===== src/rtl/rv32_pkg.sv =====
// Shared RV32 datapath widths, memory-exception encodings and mcause codes.
package rv32_pkg;

    localparam int unsigned DATA_WIDTH = 32;
    localparam int unsigned ADDR_WIDTH = 32;
    localparam int unsigned RADDR_W    = 5;
    localparam int unsigned CAUSE_W    = 4;

    typedef enum logic [1:0] {
        EXC_NONE     = 2'b00,
        EXC_MISALIGN = 2'b01,
        EXC_PAGE     = 2'b10,
        EXC_ACCESS   = 2'b11
    } mem_exc_e;

    localparam logic [CAUSE_W-1:0] MCAUSE_LD_MISALIGN = 4'd4;
    localparam logic [CAUSE_W-1:0] MCAUSE_LD_ACCESS   = 4'd5;
    localparam logic [CAUSE_W-1:0] MCAUSE_ST_MISALIGN = 4'd6;
    localparam logic [CAUSE_W-1:0] MCAUSE_ST_ACCESS   = 4'd7;
    localparam logic [CAUSE_W-1:0] MCAUSE_LD_PAGE     = 4'd13;
    localparam logic [CAUSE_W-1:0] MCAUSE_ST_PAGE     = 4'd15;

    // Pending trap request presented to the CSR/trap unit.
    typedef struct packed {
        logic [CAUSE_W-1:0]    cause;
        logic [ADDR_WIDTH-1:0] pc;
        logic [ADDR_WIDTH-1:0] tval;
    } trap_req_t;

endpackage


===== src/rtl/wb_trap_encode.sv =====
// Maps a memory-exception type plus load/store flag onto an mcause code.
module wb_trap_encode
    import rv32_pkg::*;
(
    input  logic [1:0] exc_type_i,
    input  logic       is_store_i,
    output logic [3:0] cause_o
);

    // Type 00 with an exception flagged is treated as an access fault.
    always_comb begin
        cause_o = is_store_i ? MCAUSE_ST_ACCESS : MCAUSE_LD_ACCESS;
        unique case (mem_exc_e'(exc_type_i))
            EXC_MISALIGN: cause_o = is_store_i ? MCAUSE_ST_MISALIGN : MCAUSE_LD_MISALIGN;
            EXC_PAGE:     cause_o = is_store_i ? MCAUSE_ST_PAGE : MCAUSE_LD_PAGE;
            default:      cause_o = is_store_i ? MCAUSE_ST_ACCESS : MCAUSE_LD_ACCESS;
        endcase
    end

endmodule


===== src/rtl/wb_stage.sv =====
// Writeback stage: single-entry MEM/WB register, register-file commit, EX bypass and trap requests.
// Optional retired-instruction counter output instret_o enabled by defining WB_INSTRET_EN.
module wb_stage
    import rv32_pkg::*;
(
    input  logic                  clk_i,
    input  logic                  rst_ni,
    input  logic                  mem_valid_i,
    output logic                  mem_ready_o,
    input  logic [ADDR_WIDTH-1:0] mem_pc_i,
    input  logic [4:0]            mem_rd_addr_i,
    input  logic                  mem_rd_we_i,
    input  logic                  mem_is_store_i,
    input  logic [DATA_WIDTH-1:0] mem_data_i,
    input  logic [ADDR_WIDTH-1:0] mem_addr_i,
    input  logic                  mem_exception_i,
    input  logic [1:0]            mem_exception_type_i,
    input  logic                  flush_i,
    output logic                  rf_we_o,
    output logic [4:0]            rf_waddr_o,
    output logic [DATA_WIDTH-1:0] rf_wdata_o,
    output logic                  fwd_valid_o,
    output logic [4:0]            fwd_rd_o,
    output logic [DATA_WIDTH-1:0] fwd_data_o,
    output logic                  trap_valid_o,
    output logic [3:0]            trap_cause_o,
    output logic [ADDR_WIDTH-1:0] trap_pc_o,
    output logic [ADDR_WIDTH-1:0] trap_tval_o,
    input  logic                  trap_ack_i,
    output logic                  retire_o
`ifdef WB_INSTRET_EN
    ,
    output logic [63:0]           instret_o
`endif
);

    typedef enum logic [1:0] {
        WB_IDLE = 2'b00,
        WB_HOLD = 2'b01,
        WB_TRAP = 2'b10
    } wb_state_t;

    wb_state_t             state_q, state_d;
    logic                  rf_we_q, rf_we_d;
    logic [RADDR_W-1:0]    rf_waddr_q, rf_waddr_d;
    logic [DATA_WIDTH-1:0] rf_wdata_q, rf_wdata_d;
    logic                  retire_q, retire_d;
    logic                  trap_valid_q, trap_valid_d;
    trap_req_t             trap_q, trap_d;
    logic [CAUSE_W-1:0]    enc_cause;

    wb_trap_encode u_trap_encode (
        .exc_type_i (mem_exception_type_i),
        .is_store_i (mem_is_store_i),
        .cause_o    (enc_cause)
    );

    assign mem_ready_o = (state_q != WB_TRAP);

    // Next state and next registered outputs; outputs reflect the entry held after the edge.
    always_comb begin
        state_d      = state_q;
        rf_we_d      = 1'b0;
        rf_waddr_d   = rf_waddr_q;
        rf_wdata_d   = rf_wdata_q;
        retire_d     = 1'b0;
        trap_valid_d = 1'b0;
        trap_d       = trap_q;

        unique case (state_q)
            WB_TRAP: begin
                if (trap_ack_i) begin
                    state_d = WB_IDLE;
                end else begin
                    trap_valid_d = 1'b1;
                end
            end
            default: begin
                if (flush_i || !mem_valid_i) begin
                    state_d = WB_IDLE;
                end else if (mem_exception_i) begin
                    state_d      = WB_TRAP;
                    trap_valid_d = 1'b1;
                    trap_d.cause = enc_cause;
                    trap_d.pc    = mem_pc_i;
                    trap_d.tval  = mem_addr_i;
                end else begin
                    state_d    = WB_HOLD;
                    rf_we_d    = mem_rd_we_i && (mem_rd_addr_i != 5'd0);
                    rf_waddr_d = mem_rd_addr_i;
                    rf_wdata_d = mem_data_i;
                    retire_d   = 1'b1;
                end
            end
        endcase
    end

    always_ff @(posedge clk_i or negedge rst_ni) begin
        if (!rst_ni) begin
            state_q      <= WB_IDLE;
            rf_we_q      <= 1'b0;
            rf_waddr_q   <= '0;
            rf_wdata_q   <= '0;
            retire_q     <= 1'b0;
            trap_valid_q <= 1'b0;
            trap_q       <= '0;
        end else begin
            state_q      <= state_d;
            rf_we_q      <= rf_we_d;
            rf_waddr_q   <= rf_waddr_d;
            rf_wdata_q   <= rf_wdata_d;
            retire_q     <= retire_d;
            trap_valid_q <= trap_valid_d;
            trap_q       <= trap_d;
        end
    end

    assign rf_we_o      = rf_we_q;
    assign rf_waddr_o   = rf_waddr_q;
    assign rf_wdata_o   = rf_wdata_q;
    assign fwd_valid_o  = rf_we_q;
    assign fwd_rd_o     = rf_waddr_q;
    assign fwd_data_o   = rf_wdata_q;
    assign retire_o     = retire_q;
    assign trap_valid_o = trap_valid_q;
    assign trap_cause_o = trap_q.cause;
    assign trap_pc_o    = trap_q.pc;
    assign trap_tval_o  = trap_q.tval;

`ifdef WB_INSTRET_EN
    logic [63:0] instret_q, instret_d;

    // Counts cycles in which retire_o is high; wraps naturally at 2^64.
    always_comb begin
        instret_d = instret_q + 64'(retire_q);
    end

    always_ff @(posedge clk_i or negedge rst_ni) begin
        if (!rst_ni) begin
            instret_q <= '0;
        end else begin
            instret_q <= instret_d;
        end
    end

    assign instret_o = instret_q;
`endif

endmodule


===== config.mk =====
export PLATFORM = asap7
export DESIGN_NAME = wb_stage
export DESIGN_NICKNAME = d
export VERILOG_FILES = /design/src/rtl/rv32_pkg.sv /design/src/rtl/wb_trap_encode.sv /design/src/rtl/wb_stage.sv
export SDC_FILE = /design/constraint.sdc
export NUM_CORES = 1
export LEC_CHECK = 0
export BUFFER_PORTS_ARGS = -buffer_cell BUFx2_ASAP7_75t_R
export CORE_ASPECT_RATIO = 1.2
export CORE_MARGIN = 3
export CORE_UTILIZATION = 49
export CORNER = BC
export CTS_CLUSTER_DIAMETER = 5
export CTS_CLUSTER_SIZE = 28
export DETAILED_ROUTE_END_ITERATION = 16
export GPL_TIMING_DRIVEN = 0
export PLACE_DENSITY = 0.82
export SLEW_MARGIN = 20
export SYNTH_ARGS = -nofsm -noshare
export SYNTH_HDL_FRONTEND = slang
export SYNTH_HIERARCHICAL = 1
export SYNTH_MINIMUM_KEEP_SIZE = 0
export SYNTH_SLANG_ARGS = --single-unit

===== constraint.sdc =====
# times in ps, capacitances in fF
create_clock -name clk_i -period 190 [get_ports clk_i]
set_input_delay 19 -clock clk_i [delete_from_list [all_inputs] [get_ports clk_i]]
set_output_delay 19 -clock clk_i [all_outputs]
set_load 2 [all_outputs]

==> summary.md <==
| Metric | Value |
|---|---|
| Pre-antenna DRT Iters | `4` |
| DR iter-0 viols | `176` |
| Slew @ Worst Pin | `100.2 ps` |
| Sink Count | `110` |
| Slowest CP cell | `DFFASRHQNx1` |
| Clock transition at the registers of the reported paths | `23 ps` |
| GRT Resource Usage Total | `0.09293` |
| # rows | `49` |
| Area growth from synthesis to layout | `58.88%` |
| WHS | `2.368 ps` |
| Worst vdd ir | `13.26 mV` |
| Most frequent CP cell | `BUFx6f` |
| Fillers | `609` |
| DR vias/cell | `5.855` |
| DRC | `0` |
| Fin crit share | `0.9745` |
| Die height | `19.55 um` |
| Leakage power | `52.65 nW` |
| M3 Routed Length | `1200 um` |
| Detailed Place HPWL | `1944 um` |
| Antenna diodes | `0` |
| Power per cell area | `22750 nW/um^2` |
| Part of the Yosys area used for sequential elements | `0.5565` |
| CP arrival | `222 ps` |
| Critical path class | `reg2reg` |
| Non-Filler Instances | `1214` |
| H-tree depth | `3` |
| # resized after CTS | `0` |
| CP Launch Point | `state_q[0]` |
| Synthesized flop and latch total | `110` |
| Minimum clock period after layout | `185.2 ps` |
| I/O Pins | `258` |
| Post-synth top area share | `0.5565` |
| Final setup viols | `0` |
| Synthesized cell area | `74.93 sq um` |
| Die Wd | `17.29 um` |
| Cells along the critical path | `INVx1 -> OA211x2 -> BUFx6f -> BUFx6f -> BUFx3 -> AOI21x1 -> AO21x2` |
| Avg Inst Size Synth | `0.1433 sq um` |
| Final WL | `2667 um` |
| Delay of the slowest critical-path stage | `50 ps` |
| Max FO, Critical Path | `10` |
| CP delay by family, top | `buffers and inverters` |
| Final Hold Vio Count | `0` |
| Fin nets | `1222` |
| Port-buffer cells | `255` |
| Min-Delay Path Class | `in2reg` |
| Max Slew Vio Count | `0` |
| Min-delay src | `mem_data_i[15]` |
| Cts bufs inserted | `9` |
| Largest cells by area after synthesis | `DFFASRHQNx1, AOI21x1, AO21x1, INVx1, BUFx2` |
| Post-route ant nets | `0` |
| Status | `complete, no violations` |
| Via count | `7108` |
| Number of max-cap violations | `0` |
| First-pass GRT wire length | `3935 um` |
| Fraction of layout cells with a size suffix above 1 | `0.5251` |
| Buf/Inv on CP | `4` |
| Core region area | `148.6 sq um` |
| Final setup margin | `4.849 ps` |
| Rel. slew slack | `0.6869` |
| CP endpoint kind | `register` |
| Placed Instances | `987` |
| Routed wl M4 | `446 um` |
| Worst Path Required | `227 ps` |
| Post-DR wirelength/cell | `2.197 um` |
| Warnings from Yosys | `33` |
| Library cells used by synthesis | `20` |
| Synth area leader | `DFFASRHQNx1` |
| Largest net degree at the start of global routing | `50` |
| Die area | `337.9 sq um` |
| Vias in the first global route | `6877` |
| Worst skew pair latency | `49 ps` |
| CTS root buf | `BUFx4` |
| Worst clock skew | `3.050 ps` |
| Worst r2r src | `state_q[0]` |
| Routability cong. | `0.5633` |
| Startpoint Class | `register` |
| Clock Path Buffers | `2` |
| Pre-CTS setup slack | `9.131 ps` |
| Initial Util | `0.5042` |
| Max frequency | `5401 MHz` |
| GRT overflow | `0` |
| Cells after Synth | `523` |
| Wire length on M2 | `715 um` |
| CTS tree | `done` |
-- final timing paths --
check,end,slack (ps),cells past startpoint
worst max-delay path,trap_pc_o[25],5,7
worst min-delay path,fwd_data_o[15],2,4
worst max register to register,trap_pc_o[25],5,7
worst min register to register,trap_tval_o[11],49,2
max in group asynchronous,trap_pc_o[0],129,5
min in group asynchronous,fwd_data_o[5],13,5
-- cell type report --
cell class,instances,area [sq um],area share
sequential,110,41.70,0.3503
timing repair buffer,468,34.64,0.2910
multi-input combinational,220,21.87,0.1837
buffer,75,6.167,0.05181
inverter,116,5.103,0.04287
tie,111,4.855,0.04078
tap,98,2.858,0.02400
clock buffer,14,1.691,0.01421
clock inverter,2,0.1604,0.001347
-- worst reg2reg max path, stage delays in order (launching register included) --
cell,delay (ps)
DFFASRHQNx1,50
INVx1,8
OA211x2,23
BUFx6f,17
BUFx6f,21
BUFx3,25
AOI21x1,15
AO21x2,14
-- state kept, by name, summed over array words and instances, names as in the netlist --
| name | cells |
|---|---|
| fwd_data_o | 32 |
| fwd_valid_o | 1 |
| trap_tval_o | 32 |
| trap_pc_o | 32 |
| trap_valid_o | 1 |
| state_q | 2 |
| trap_cause_o | 4 |
| retire_o | 1 |
| fwd_rd_o | 5 |
-- what timing repair did --
item,CTS,global route
hold buffers,201,9
endpoints found under the hold margin,135,9
setup buffers,0,1
endpoints found under the setup margin,0,6
-- stage by stage --
step                  util  setup TNS [ps]  power [mW]  instance area [sq um]
CTS                 0.7961               0       2.700                  118.3
finish              0.8011               0       2.708                  119.0
global placement    0.6806               0       2.109                  101.1
floorplan                -               0       1.689                  79.69
global route        0.8011         -0.4690       2.802                  119.0
detailed placement  0.6850               0       2.123                  101.8
-- synth_stat cells, drive strengths merged --
master	n
INV	116
DFFASRHQN	110
AO21	105
BUF	75
AOI21	68
AND3	36
NAND2	3
AO32	2
OA21	2
TIEHI	2
AND2	1
NOR2	1
OA211	1
OR5	1
-- cells by family after synthesis --
logic type | after synthesis | share of synthesized area
buffers and inverters | 191 | 0.1504
AOI/OAI and AO/OA | 178 | 0.2393
DFF | 110 | 0.5565
and+or+nand+nor | 42 | 0.05254
other | 2 | 0.001168
-- placed cells by master, fill, tap and decap left out --
cell,n
AO21x2,18
BUFx16f,2
BUFx3,6
OR5x1,1
AO32x1,2
DFFASRHQNx1,110
BUFx4,9
NAND2x1,1
AND3x1,36
TIEHIx1,111
AND2x4,1
BUFx4f,3
AO21x1,87
AOI21x1,68
BUFx2,526
NAND2x2,2
BUFx8,4
OA211x2,1
INVx1,114
INVx4,1
INVx2,2
INVx3,1
BUFx6f,7
NOR2x2,1
OA21x2,2
-- routing by layer --
metal,up-vias,track usage
M1,2666,-
M2,3638,0.1583
M3,614,0.1775
M4,186,0.06299
M5,4,0.06179
M6,0,0
M7,-,0
-- report_power, final --
part	total (mW)	leakage [nW]	switching (mW)	internal, mW
Sequential	1.07	12.6	0.116	0.952
Clock	0.502	1.45	0.280	0.221
Combinational	1.14	38.6	0.560	0.578
Power figures use the tool's default switching activity.
